[src/rtl/gnrl_slot_alloc_module_if.sv]
// ============================================================================
// gnrl_slot_alloc_module_if : request/offer bundle of the slot allocator
// Rev 1.0 : initial release
// ============================================================================
`default_nettype none

interface gnrl_slot_alloc_module_if #(
    parameter int ENTRIES = 64,
    parameter int SEL     = 4
);
    localparam int IDX_W = $clog2(ENTRIES);
    localparam int CNT_W = $clog2(ENTRIES + 1);
    localparam int REQ_W = $clog2(SEL + 1);

    logic                   i_flush;
    logic [REQ_W-1:0]       i_alloc_cnt;
    logic [ENTRIES-1:0]     i_rls_vec;
    logic [SEL*IDX_W-1:0]   o_alloc_idx;
    logic [SEL-1:0]         o_alloc_vld;
    logic                   o_alloc_rdy;
    logic [CNT_W-1:0]       o_free_cnt;
    logic                   o_dbl_rls;

    modport master (
        output i_flush, i_alloc_cnt, i_rls_vec,
        input  o_alloc_idx, o_alloc_vld, o_alloc_rdy, o_free_cnt, o_dbl_rls
    );

    modport slave (
        input  i_flush, i_alloc_cnt, i_rls_vec,
        output o_alloc_idx, o_alloc_vld, o_alloc_rdy, o_free_cnt, o_dbl_rls
    );
endinterface

`default_nettype wire

[src/rtl/gnrl_slot_alloc_module.sv]
// ============================================================================
// gnrl_slot_alloc_module : free-bitmap allocator offering the SEL lowest free
// slots per cycle, with all-or-nothing grant, release, flush and free count.
// Rev 1.0 : initial release
// ============================================================================
`default_nettype none

module gnrl_slot_alloc_module #(
    parameter int ENTRIES = 64,
    parameter int SEL     = 4
) (
    input  logic                      clk,
    input  logic                      rst_n,
    gnrl_slot_alloc_module_if.slave   bus
);
    localparam int IDX_W = $clog2(ENTRIES);
    localparam int CNT_W = $clog2(ENTRIES + 1);
    localparam int REQ_W = $clog2(SEL + 1);

    logic [ENTRIES-1:0]     r_free_map;
    logic [CNT_W-1:0]       r_free_cnt;
    logic                   r_dbl_rls;

    logic [SEL*IDX_W-1:0]   w_alloc_idx;
    logic [SEL-1:0]         w_alloc_vld;
    logic [REQ_W-1:0]       w_offer_cnt;
    logic [ENTRIES-1:0]     w_take;
    logic                   w_alloc_rdy;
    logic                   w_grant;
    logic [ENTRIES-1:0]     w_valid_rls;
    logic                   w_dbl_rls;
    logic [CNT_W-1:0]       w_rls_cnt;
    logic [CNT_W-1:0]       w_grant_cnt;
    logic [ENTRIES-1:0]     w_free_map_nxt;
    logic [CNT_W-1:0]       w_free_cnt_nxt;

    // Single ascending scan: the n-th free slot found feeds lane n, and is
    // marked for taking when n falls below the requested count.
    always_comb begin
        w_alloc_idx = '0;
        w_alloc_vld = '0;
        w_offer_cnt = '0;
        w_take      = '0;
        for (int j = 0; j < ENTRIES; j++) begin
            if (r_free_map[j] && (w_offer_cnt < REQ_W'(SEL))) begin
                for (int k = 0; k < SEL; k++) begin
                    if (w_offer_cnt == REQ_W'(k)) begin
                        w_alloc_vld[k]                 = 1'b1;
                        w_alloc_idx[k*IDX_W +: IDX_W]  = IDX_W'(j);
                    end
                end
                w_take[j]   = (w_offer_cnt < bus.i_alloc_cnt);
                w_offer_cnt = w_offer_cnt + REQ_W'(1);
            end
        end
    end

    // Requests above SEL can never fit under w_offer_cnt, so they read as not ready.
    assign w_alloc_rdy = (bus.i_alloc_cnt <= w_offer_cnt);
    assign w_grant     = w_alloc_rdy && (bus.i_alloc_cnt != '0);
    assign w_valid_rls = bus.i_rls_vec & ~r_free_map;
    assign w_dbl_rls   = |(bus.i_rls_vec & r_free_map);
    assign w_grant_cnt = w_grant ? CNT_W'(bus.i_alloc_cnt) : '0;

    always_comb begin
        w_rls_cnt = '0;
        for (int j = 0; j < ENTRIES; j++) begin
            w_rls_cnt = w_rls_cnt + CNT_W'(w_valid_rls[j]);
        end
    end

    // Granted slots are free and released slots are busy, so the two masks never overlap.
    assign w_free_map_nxt = (r_free_map & ~(w_take & {ENTRIES{w_grant}})) | w_valid_rls;
    assign w_free_cnt_nxt = r_free_cnt - w_grant_cnt + w_rls_cnt;

    always_ff @(posedge clk or negedge rst_n) begin
        if (!rst_n) begin
            r_free_map <= '1;
            r_free_cnt <= CNT_W'(ENTRIES);
            r_dbl_rls  <= 1'b0;
        end else if (bus.i_flush) begin
            r_free_map <= '1;
            r_free_cnt <= CNT_W'(ENTRIES);
            r_dbl_rls  <= 1'b0;
        end else begin
            r_free_map <= w_free_map_nxt;
            r_free_cnt <= w_free_cnt_nxt;
            r_dbl_rls  <= w_dbl_rls;
        end
    end

    assign bus.o_alloc_idx = w_alloc_idx;
    assign bus.o_alloc_vld = w_alloc_vld;
    assign bus.o_alloc_rdy = w_alloc_rdy;
    assign bus.o_free_cnt  = r_free_cnt;
    assign bus.o_dbl_rls   = r_dbl_rls;

endmodule

`default_nettype wire

[src/flat_wrapper.sv]
// flat-port wrapper written by rule: the top's interface ports become plain ports
module gnrl_slot_alloc_module_flat 
#(
    parameter int ENTRIES = 64,
    parameter int SEL     = 4
)
  (clk, rst_n, bus_i_flush, bus_i_alloc_cnt, bus_i_rls_vec, bus_o_alloc_idx, bus_o_alloc_vld, bus_o_alloc_rdy, bus_o_free_cnt, bus_o_dbl_rls);
  gnrl_slot_alloc_module_if #(.ENTRIES(ENTRIES), .SEL(SEL)) bus_i ();
  input  logic clk;
  input  logic rst_n;
  input wire logic [$bits(bus_i.i_flush)-1:0] bus_i_flush;
  input wire logic [$bits(bus_i.i_alloc_cnt)-1:0] bus_i_alloc_cnt;
  input wire logic [$bits(bus_i.i_rls_vec)-1:0] bus_i_rls_vec;
  output wire logic [$bits(bus_i.o_alloc_idx)-1:0] bus_o_alloc_idx;
  output wire logic [$bits(bus_i.o_alloc_vld)-1:0] bus_o_alloc_vld;
  output wire logic [$bits(bus_i.o_alloc_rdy)-1:0] bus_o_alloc_rdy;
  output wire logic [$bits(bus_i.o_free_cnt)-1:0] bus_o_free_cnt;
  output wire logic [$bits(bus_i.o_dbl_rls)-1:0] bus_o_dbl_rls;
  assign bus_i.i_flush = bus_i_flush;
  assign bus_i.i_alloc_cnt = bus_i_alloc_cnt;
  assign bus_i.i_rls_vec = bus_i_rls_vec;
  assign bus_o_alloc_idx = bus_i.o_alloc_idx;
  assign bus_o_alloc_vld = bus_i.o_alloc_vld;
  assign bus_o_alloc_rdy = bus_i.o_alloc_rdy;
  assign bus_o_free_cnt = bus_i.o_free_cnt;
  assign bus_o_dbl_rls = bus_i.o_dbl_rls;
  gnrl_slot_alloc_module #(.ENTRIES(ENTRIES), .SEL(SEL)) u_core (.clk(clk), .rst_n(rst_n), .bus(bus_i));
endmodule
[config.mk]
export PLATFORM = asap7
export DESIGN_NAME = gnrl_slot_alloc_module_flat
export DESIGN_NICKNAME = d
export VERILOG_FILES = /design/src/rtl/gnrl_slot_alloc_module_if.sv /design/src/rtl/gnrl_slot_alloc_module.sv /design/src/flat_wrapper.sv
export SDC_FILE = /design/constraint.sdc
export NUM_CORES = 1
export LEC_CHECK = 0
export BUFFER_PORTS_ARGS = -buffer_cell BUFx4_ASAP7_75t_R
export CORE_ASPECT_RATIO = 0.75
export CORE_MARGIN = 1
export CORE_UTILIZATION = 60
export CORNER = WC
export CTS_BUF_LIST = BUFx2_ASAP7_75t_R BUFx4_ASAP7_75t_R BUFx8_ASAP7_75t_R
export DETAILED_ROUTE_END_ITERATION = 8
export PLACE_DENSITY = 0.8
export SLEW_MARGIN = 20
export SYNTH_ARGS = -nofsm -noshare
export SYNTH_HDL_FRONTEND = slang
export SYNTH_SLANG_ARGS = --single-unit
export TNS_END_PERCENT = 1
[constraint.sdc]
# times in ps, capacitances in fF
create_clock -name clk -period 7560 [get_ports clk]
set_clock_uncertainty 10 [all_clocks]
set_input_delay 756 -clock clk [delete_from_list [all_inputs] [get_ports clk]]
set_output_delay 756 -clock clk [all_outputs]
set_load 3 [all_outputs]
==> flow_metrics.py, run 1 <==
metrics = {
    "run_status": {
        "status": "finished clean",
    },
    "floorplan": {
        "coreArea_um2": 511.2,
        "die_w_um": 28.38,
        "floorplan.initialDensity_pct": 61.24,
        "ios": 107,
        "row_count": 72,
        "die_y_um": 21.78,
        "dieArea_um2": 618.1,
    },
    "clock_network": {
        "cts_tree": "built",
        "htree_num_levels": 3,
        "cts_root_buffer": "BUFx8",
        "cts_made_buffers": 9,
        "clock-sinks": 72,
        "cts_setup_buffers": 0,
        "clk_path_buf_depth": 2,
        "ctsResizeCount": 0,
        "cts-hold-fix-buffers": 0,
        "clkLatencyLatePin_ps": 88,
        "clkTransAtPathRegs_ps": 29,
    },
    "yosys": {
        "synth_fa_ha_area_share_pct": 6.953,
        "yosys_most_used_dff": "DFFASRHQNx1",
        "ys_warn_count": 1,
        "avgSynthCellArea_um2": 0.1113,
        "synth_area_um2": 313.1,
        "ys_ff_latch": 72,
        "async_flop_share_pct": 100.0,
        "synthXorXnorAreaFrac_pct": 6.198,
        "yosysUniqueCellTypes": 51,
        "yosysTopAreaCellShare_pct": 8.718,
        "yosys.area.top_type": "DFFASRHQNx1",
        "seq_area_frac_synth_pct": 8.718,
        "synth-simple-area-share_pct": 37.37,
        "synth_comb_area_leader": "simple AND/OR/NAND/NOR gates",
        "synth_compound_area_share_pct": 33.78,
        "ys_top_cells_by_area": "DFFASRHQNx1 8.7%, AND2x2 7.5%, AO21x1 6.0%",
        "syn_inst": 2812,
    },
    "placed_design": {
        "numPortBuffers": 106,
        "hpwlAfterDp_mm": 8.704,
        "place_inst": 3039,
        "gp_congestion": 0.7205,
    },
    "global_route": {
        "grt_pass1_wl_mm": 15.41,
        "grt_pass1_vias": 25538,
        "grt_max_degree": 42,
        "globalRouteOverflowTotal": 0,
        "grt_usage_pct": 20.15,
    },
    "final_layout": {
        "multiInputGateArea_um2": 263.9,
        "fin_cells": 3055,
        "drive_gt1_share_pct": 35.35,
        "nNetsFinal": 3000,
        "fin_util_pct": 63.38,
        "seq_area_um2": 27.29,
        "antenna_cells": 0,
        "n_fill_cell": 2740,
        "area_growth_pct": 3.497,
    },
    "timing": {
        "period_share_pct": 85.71,
        "hold_violations": 0,
        "max_slew.worst_pin.slew_ps": 244.1,
        "layout_min_cycle_time_ps": 6480,
        "max-slew-margin-rel_pct": 23.71,
        "finalSetupTns_ps": 0,
        "setup_viol": 0,
        "fmax_ghz": 0.1543,
        "grt_setup_unrepaired": "no",
        "maxSlewViolCount": 0,
    },
    "drt": {
        "vias": 31183,
        "wl_m2_mm": 3.015,
        "drt_iter0_markers": 1211,
        "wl_per_cell_um": 3.531,
        "postRouteAntennaNets": 0,
        "wl_mm": 10.79,
        "post_drt_via_cell_ratio": 10.21,
        "m4_length_mm": 2.638,
        "wl_m3_mm": 4.596,
        "route.detailed.drc": 0,
        "drtPass1Iterations": 5,
    },
    "critical_path": {
        "r2r-start": "u_core.r_free_map[1]$_DFF_PN1_",
        "crit_required_ps": 7612,
        "rr_worst_depth": 90,
        "slowest_stage": "FAx1",
        "cpPeakStageDelay_ps": 195,
        "cp-start-kind": "flop",
        "path_class": "reg2reg",
        "path_max_fanout": 20,
        "crit_arrival_ps": 6532,
        "timing.reg2reg.setup_slack_ps": 1080,
        "reg2reg_to": "u_core.bus.o_free_cnt[6]$_DFF_PN1_",
        "worstSetupEndpointType": "flop",
        "critical_path.most_common_cell": "FAx1",
    },
    "run": {
        "cap_viol_max_count": 0,
    },
    "min_path": {
        "hold_end": "u_core.r_free_map[4]$_DFF_PN1_",
        "min_from": "u_core.r_free_map[4]$_DFF_PN1_",
        "hp-class": "reg2reg",
        "worstHoldPathCells": 1,
    },
}
==> critical path, delay by kind of cell (launching register included) <==
kind                       cells  cell delay [ps]
DFF                            1              156
and+or+nand+nor               27             2093
xor gates and xnor gates      11              768
adders and majority gates     12              990
buffers and inverters          7              258
AOI/OAI and AO/OA             33             2131
==> how the worst max path moves through the flow <==
stage | startpoint | endpoint | cells after the start
6_report | u_core.r_free_map[1]$_DFF_PN1_ | u_core.bus.o_free_cnt[6]$_DFF_PN1_ | 90
5_1_grt | u_core.r_free_map[1]$_DFF_PN1_ | u_core.bus.o_free_cnt[6]$_DFF_PN1_ | 90
4_1_cts | u_core.r_free_map[1]$_DFF_PN1_ | u_core.bus.o_free_cnt[6]$_DFF_PN1_ | 88
3_5_place_dp | u_core.r_free_map[1]$_DFF_PN1_ | u_core.bus.o_free_cnt[6]$_DFF_PN1_ | 88
3_3_place_gp | u_core.r_free_map[1]$_DFF_PN1_ | u_core.bus.o_free_cnt[6]$_DFF_PN1_ | 88
2_1_floorplan | u_core.r_free_map[1]$_DFF_PN1_ | u_core.bus.o_free_cnt[6]$_DFF_PN1_ | 97
==> synthesized netlist by cell type (43+ instances only) <==
| cell type | number |
|---|---|
| AND2x2 | 267 |
| INVx1 | 224 |
| AO21x1 | 213 |
| NAND2x1 | 207 |
| OR3x1 | 194 |
| AND3x1 | 157 |
| OA21x2 | 135 |
| OA211x2 | 124 |
| NOR2x1 | 111 |
| BUFx2 | 106 |
| XNOR2x2 | 87 |
| OR4x1 | 79 |
| OR2x2 | 76 |
| DFFASRHQNx1 | 72 |
| MAJx2 | 71 |
| OAI21x1 | 69 |
| AND4x1 | 65 |
| AOI21x1 | 61 |
| FAx1 | 61 |
| AOI211x1 | 44 |
| AO221x1 | 43 |
==> area by class of cell <==
class,count,share of cell area [%]
tie,72,0.9719
timing repair buffer,122,3.703
clock inverter,7,0.3015
sequential,72,8.423
tap,181,1.629
inverter,225,3.042
multi-input combinational,2367,81.44
clock buffer,9,0.4859
==> per-stage QoR <==
step	hold WS, ps	setup slack (ps)	cell area, µm²
detailed placement	93.93	1241	321.5
floorplan	82.19	1960	316.2
CTS	94.04	1228	324.0
finish	97.64	1080	324.0
global placement	91.36	1390	321.5
global route	98.50	936.2	324.0
==> layout by cell type, fill, tap and decap left out, drive strengths merged, types with 44 or more instances in the layout <==
master     synthesis  layout
TIEHI              1      72
AND3             164     164
AOI21             61      61
NAND2            210     210
OR3              194     194
XNOR2             98      98
BUF              147     131
OR2               76      76
AO21             216     216
AND4              65      65
MAJ               71      71
AOI211            44      44
AND2             268     268
OR4               79      79
DFFASRHQN         72      72
OA211            124     124
OA21             135     135
NOR2             111     111
INV              225     231
OAI21             69      69
FA                61      61
==> cell families (layout without fill, tap and decap cells) <==
logic type | after synthesis | after routing
XOR/XNOR | 120 | 120
AND/OR/NAND/NOR | 1254 | 1254
buffers and inverters | 372 | 363
AO/OA/AOI/OAI | 861 | 861
other | 1 | 72
flip-flops | 72 | 72
adder cells (fa/ha/maj) | 132 | 132
==> routing by layer <==
metal	up-vias	track usage, %	part of all wire (%)
M1	10198	-	-
M2	16058	45.19	28
M3	4246	35.86	43
M4	617	13.52	24
M5	60	4.752	4.3
M6	4	0.2427	0.62
M7	-	0.1627	0.083
==> flip-flops by register name, indices dropped and copies added, names as in the netlist <==
register and flops:
u_core.bus.o_dbl_rls 1, u_core.r_free_map 64, u_core.bus.o_free_cnt 7
Power of run 1 is not shown: default switching activity piles up to over one toggle a cycle in this logic, so the estimate is an artifact.
==> run 2: changes to the inputs <==
--- a/config.mk
+++ b/config.mk
@@ -6,13 +6,14 @@
 export NUM_CORES = 1
 export LEC_CHECK = 0
 export BUFFER_PORTS_ARGS = -buffer_cell BUFx4_ASAP7_75t_R
+export CAP_MARGIN = 20
 export CORE_ASPECT_RATIO = 0.75
-export CORE_MARGIN = 1
-export CORE_UTILIZATION = 60
+export CORE_MARGIN = 0.5
+export CORE_UTILIZATION = 65
 export CORNER = WC
 export CTS_BUF_LIST = BUFx2_ASAP7_75t_R BUFx4_ASAP7_75t_R BUFx8_ASAP7_75t_R
 export DETAILED_ROUTE_END_ITERATION = 8
-export PLACE_DENSITY = 0.8
+export PLACE_DENSITY = 0.86
 export SLEW_MARGIN = 20
 export SYNTH_ARGS = -nofsm -noshare
 export SYNTH_HDL_FRONTEND = slang
==> run 2 against run 1 <==
Effect of this change:
- worst hold slack worse by 0.56 ps
- register-to-register slack got worse by 14 ps
- clock-buffer cell count stayed put
- largest cell class unchanged
==> flow_metrics.py, run 2 (synthesis gave the netlist of run 1 again) <==
metrics = {
    "run_status": {
        "status": "finished clean",
    },
    "critical_path": {
        "critical_path.most_common_cell": "FAx1",
        "crit_required_ps": 7616,
        "cpPeakStageDelay_ps": 200,
        "slowest_stage": "FAx1",
        "worstSetupEndpointType": "flop",
        "path_class": "reg2reg",
        "cp-start-kind": "flop",
        "rr_worst_depth": 90,
        "crit_arrival_ps": 6550,
        "reg2reg_to": "u_core.bus.o_free_cnt[6]$_DFF_PN1_",
        "path_max_fanout": 20,
        "timing.reg2reg.setup_slack_ps": 1066,
        "r2r-start": "u_core.r_free_map[1]$_DFF_PN1_",
    },
    "floorplan": {
        "die_w_um": 26.34,
        "coreArea_um2": 477.6,
        "ios": 107,
        "dieArea_um2": 527.0,
        "die_y_um": 20.01,
        "row_count": 70,
        "floorplan.initialDensity_pct": 65.55,
    },
    "timing": {
        "layout_min_cycle_time_ps": 6494,
        "setup_viol": 0,
        "setup_slack_ps": 1066,
        "finalSetupTns_ps": 0,
        "period_share_pct": 85.90,
        "hold_violations": 0,
        "maxSlewViolCount": 0,
        "grt_setup_unrepaired": "no",
        "max_slew.worst_pin.slew_ps": 247.7,
        "fmax_ghz": 0.1540,
        "max-slew-margin-rel_pct": 22.60,
    },
    "clock_network": {
        "cts-hold-fix-buffers": 0,
        "clkTransAtPathRegs_ps": 32,
        "ctsResizeCount": 0,
        "cts_setup_buffers": 0,
        "cts_made_buffers": 9,
        "clock-sinks": 72,
        "clk_path_buf_depth": 2,
        "htree_num_levels": 3,
        "clkLatencyLatePin_ps": 90,
        "cts_tree": "built",
        "cts_root_buffer": "BUFx8",
    },
    "global_route": {
        "grt_max_degree": 55,
        "globalRouteOverflowTotal": 0,
        "grt_usage_pct": 23.19,
        "grt_pass1_wl_mm": 15.28,
        "grt_pass1_vias": 26224,
    },
    "final_layout": {
        "final_cell_mix": "267 x AND2x2, 224 x INVx1, 213 x AO21x1",
        "largest_reg_flops": 64,
        "final_common_cell": "AND2x2",
        "top_register": "u_core.r_free_map",
        "fin_area_um2": 324.9,
        "nNetsFinal": 3002,
        "antenna_cells": 0,
        "drive_gt1_share_pct": 35.40,
        "area_growth_pct": 3.786,
    },
    "drt": {
        "wl_per_cell_um": 3.452,
        "drtPass1Iterations": 5,
        "m4_length_mm": 2.681,
        "route.detailed.drc": 0,
        "wl_m3_mm": 4.564,
        "wl_mm": 10.54,
        "post_drt_via_cell_ratio": 10.21,
        "postRouteAntennaNets": 0,
        "wl_m2_mm": 2.715,
        "drt_iter0_markers": 1102,
        "vias": 31151,
    },
    "min_path": {
        "worstHoldPathCells": 1,
        "hold_end": "u_core.r_free_map[4]$_DFF_PN1_",
        "min_from": "u_core.r_free_map[4]$_DFF_PN1_",
        "hp-class": "reg2reg",
    },
    "placed_design": {
        "placed_area_um2": 321.4,
        "numPortBuffers": 106,
        "hpwlAfterDp_mm": 8.473,
        "pre_cts_slack_ps": 1239,
        "gp_congestion": 0.7409,
    },
    "run": {
        "cap_viol_max_count": 0,
    },
}
[run 2: metrics by stage]
step / instances / hold slack (ps) / util [%]
6_report: 3052 / 97.08 / 68.03
5_1_grt: 3052 / 96.90 / 68.03
4_1_cts: 3050 / 94.43 / 67.90
3_5_place_dp: 3034 / 94.30 / 67.28
3_3_place_gp: 3034 / 88.89 / 67.28
2_1_floorplan: 2883 / 82.19 / -
[run 2: layer usage]
layer  share of wire, %  GRT usage [%]  vias up
M7                 0.17         0.4020        -
M6                 0.84         0.4565        8
M5                  4.4          5.311       87
M4                   25          16.42      593
M3                   43          42.14     4477
M2                   26          50.12    15789
M1                    -              -    10197
[run 2: final cells by class]
class,instances,area (µm²)
Sequential cell,72,27.29
Inverter,225,9.856
Clock inverter,7,1.356
Tap cell,176,5.132
Multi-Input combinational cell,2367,263.9
Clock buffer,9,1.575
Fill cell,2528,152.7
Tie cell,72,3.149
Timing Repair Buffer,124,12.67
[run 2: worst max-delay path, delay by kind of cell (launching register included)]
family          cells  cell delay (ps)
xor+xnor           11              772
simple gates       27             2092
buf+inv             7              261
fa+ha+maj          12              985
compound gates     33             2143
flops               1              159
[run 2: worst max-delay path by stage]
stage | from | to | slack (ps) | cells past startpoint
finish | u_core.r_free_map[1]$_DFF_PN1_ | u_core.bus.o_free_cnt[6]$_DFF_PN1_ | 1066 | 90
CTS | u_core.r_free_map[1]$_DFF_PN1_ | u_core.bus.o_free_cnt[6]$_DFF_PN1_ | 1219 | 90
detailed placement | u_core.r_free_map[1]$_DFF_PN1_ | u_core.bus.o_free_cnt[6]$_DFF_PN1_ | 1239 | 90
floorplan | u_core.r_free_map[1]$_DFF_PN1_ | u_core.bus.o_free_cnt[6]$_DFF_PN1_ | 1960 | 97
global placement | u_core.r_free_map[1]$_DFF_PN1_ | u_core.bus.o_free_cnt[6]$_DFF_PN1_ | 1415 | 88
global route | u_core.r_free_map[1]$_DFF_PN1_ | u_core.bus.o_free_cnt[6]$_DFF_PN1_ | 946 | 90
Power of run 2 is left out for the same reason.
==> run 3: changes to the inputs <==
--- a/config.mk
+++ b/config.mk
@@ -13,7 +13,7 @@
 export CORNER = WC
 export CTS_BUF_LIST = BUFx2_ASAP7_75t_R BUFx4_ASAP7_75t_R BUFx8_ASAP7_75t_R
 export DETAILED_ROUTE_END_ITERATION = 8
-export PLACE_DENSITY = 0.86
+export PLACE_DENSITY_LB_ADDON = 0.12
 export SLEW_MARGIN = 20
 export SYNTH_ARGS = -nofsm -noshare
 export SYNTH_HDL_FRONTEND = slang
==> run 3 against run 2 <==
Effect of this change:
- critical path depth is 2 lower
- routed wire length increased by 0.64%
- critical path type unchanged
- clock-buffer cell count did not move
- register-to-register slack improved by 44 ps
==> flow_metrics.py, run 3 (synthesis gave the netlist of run 1 again) <==
metrics = {
    "run_status": {
        "status": "finished clean",
    },
    "global_route": {
        "globalRouteOverflowTotal": 0,
        "grt_pass1_vias": 25490,
        "grt_usage_pct": 23.27,
        "grt_max_degree": 42,
        "grt_pass1_wl_mm": 15.23,
    },
    "clock_network": {
        "cts_setup_buffers": 0,
        "ctsResizeCount": 0,
        "cts_tree": "built",
        "clkTransAtPathRegs_ps": 29,
        "cts_root_buffer": "BUFx8",
        "clkLatencyLatePin_ps": 87,
        "clock-sinks": 72,
        "clk_path_buf_depth": 2,
        "cts_made_buffers": 9,
        "cts-hold-fix-buffers": 0,
        "htree_num_levels": 3,
    },
    "critical_path": {
        "rr_worst_depth": 88,
        "path_max_fanout": 20,
        "path_class": "reg2reg",
        "worstSetupEndpointType": "flop",
        "crit_arrival_ps": 6501,
        "r2r-start": "u_core.r_free_map[1]$_DFF_PN1_",
        "cp-start-kind": "flop",
        "cp_top_family": "simple AND/OR/NAND/NOR gates",
        "critical_path.most_common_cell": "FAx1",
        "timing.reg2reg.setup_slack_ps": 1110,
        "cpPeakStageDelay_ps": 157,
        "reg2reg_to": "u_core.bus.o_free_cnt[6]$_DFF_PN1_",
        "slowest_stage": "DFFASRHQNx1",
        "crit_required_ps": 7611,
        "crit_buf_inv": 4,
    },
    "floorplan": {
        "ios": 107,
        "floorplan.initialDensity_pct": 65.55,
        "row_count": 70,
        "die_w_um": 26.34,
        "coreArea_um2": 477.6,
        "dieArea_um2": 527.0,
        "die_y_um": 20.01,
    },
    "drt": {
        "drtPass1Iterations": 4,
        "wl_mm": 10.60,
        "wl_per_cell_um": 3.475,
        "vias": 30531,
        "post_drt_via_cell_ratio": 10.01,
        "postRouteAntennaNets": 0,
        "drt_iter0_markers": 1184,
        "route.detailed.drc": 0,
    },
    "final_layout": {
        "final_cell_mix": "267 x AND2x2, 224 x INVx1, 213 x AO21x1",
        "area_growth_pct": 3.632,
        "final_common_cell": "AND2x2",
        "nNetsFinal": 3001,
        "largest_reg_flops": 64,
        "antenna_cells": 0,
        "drive_gt1_share_pct": 35.37,
        "top_register": "u_core.r_free_map",
    },
    "timing": {
        "max_slew.worst_pin.slew_ps": 245.8,
        "maxSlewViolCount": 0,
        "fmax_ghz": 0.1550,
        "hold_violations": 0,
        "finalSetupTns_ps": 0,
        "grt_setup_unrepaired": "no",
        "max-slew-margin-rel_pct": 23.18,
        "setup_viol": 0,
        "period_share_pct": 85.32,
        "layout_min_cycle_time_ps": 6450,
    },
    "placed_design": {
        "numPortBuffers": 106,
        "hpwlAfterDp_mm": 8.596,
        "gp_congestion": 0.7142,
    },
    "min_path": {
        "min_from": "u_core.r_free_map[4]$_DFF_PN1_",
        "worstHoldPathCells": 1,
        "hold_end": "u_core.r_free_map[4]$_DFF_PN1_",
        "hp-class": "reg2reg",
    },
    "run": {
        "cap_viol_max_count": 0,
    },
}
[run 3: cell type report]
| class | count | area, µm² |
|---|---|---|
| Tie cell | 72 | 3.149 |
| Timing Repair Buffer | 123 | 12.57 |
| Sequential cell | 72 | 27.29 |
| Fill cell | 2721 | 153.2 |
| Clock inverter | 7 | 0.9769 |
| Clock buffer | 9 | 1.575 |
| Inverter | 225 | 9.856 |
| Multi-Input combinational cell | 2367 | 263.9 |
| Tap cell | 176 | 5.132 |
[run 3: worst max-delay path by stage]
| stage | start | to | depth (start not counted) |
|---|---|---|---|
| global route | u_core.r_free_map[1]$_DFF_PN1_ | u_core.bus.o_free_cnt[6]$_DFF_PN1_ | 88 |
| detailed placement | u_core.r_free_map[1]$_DFF_PN1_ | u_core.bus.o_free_cnt[6]$_DFF_PN1_ | 88 |
| finish | u_core.r_free_map[1]$_DFF_PN1_ | u_core.bus.o_free_cnt[6]$_DFF_PN1_ | 88 |
| floorplan | u_core.r_free_map[1]$_DFF_PN1_ | u_core.bus.o_free_cnt[6]$_DFF_PN1_ | 97 |
| CTS | u_core.r_free_map[1]$_DFF_PN1_ | u_core.bus.o_free_cnt[6]$_DFF_PN1_ | 88 |
| global placement | u_core.r_free_map[1]$_DFF_PN1_ | u_core.bus.o_free_cnt[6]$_DFF_PN1_ | 88 |
[run 3: metal layers]
metal  global-route usage (%)  wire (µm)  part of all wire (%)  vias up
M1                          -          -                     -    10192
M2                      52.17       2982                    28    15943
M3                      43.13       4706                    44     3862
M4                      13.78       2434                    23      488
M5                      4.985        405                   3.8       46
M6                     0.7808         73                  0.69        0
M7                          0          0                     0        -
[run 3: metrics by stage]
stage          util, %  hold slack (ps)  std cells  instance area [µm²]  setup slack, ps
3_3_place_gp     67.26            88.49       3033                321.3             1401
6_report         67.93            93.14       3051                324.5             1110
5_1_grt          67.93            96.73       3051                324.5            963.3
2_1_floorplan        -            82.19       2883                316.2             1960
4_1_cts          67.80            91.17       3049                323.8             1230
3_5_place_dp     67.26            91.08       3033                321.3             1244
Power of run 3 is left out for the same reason.
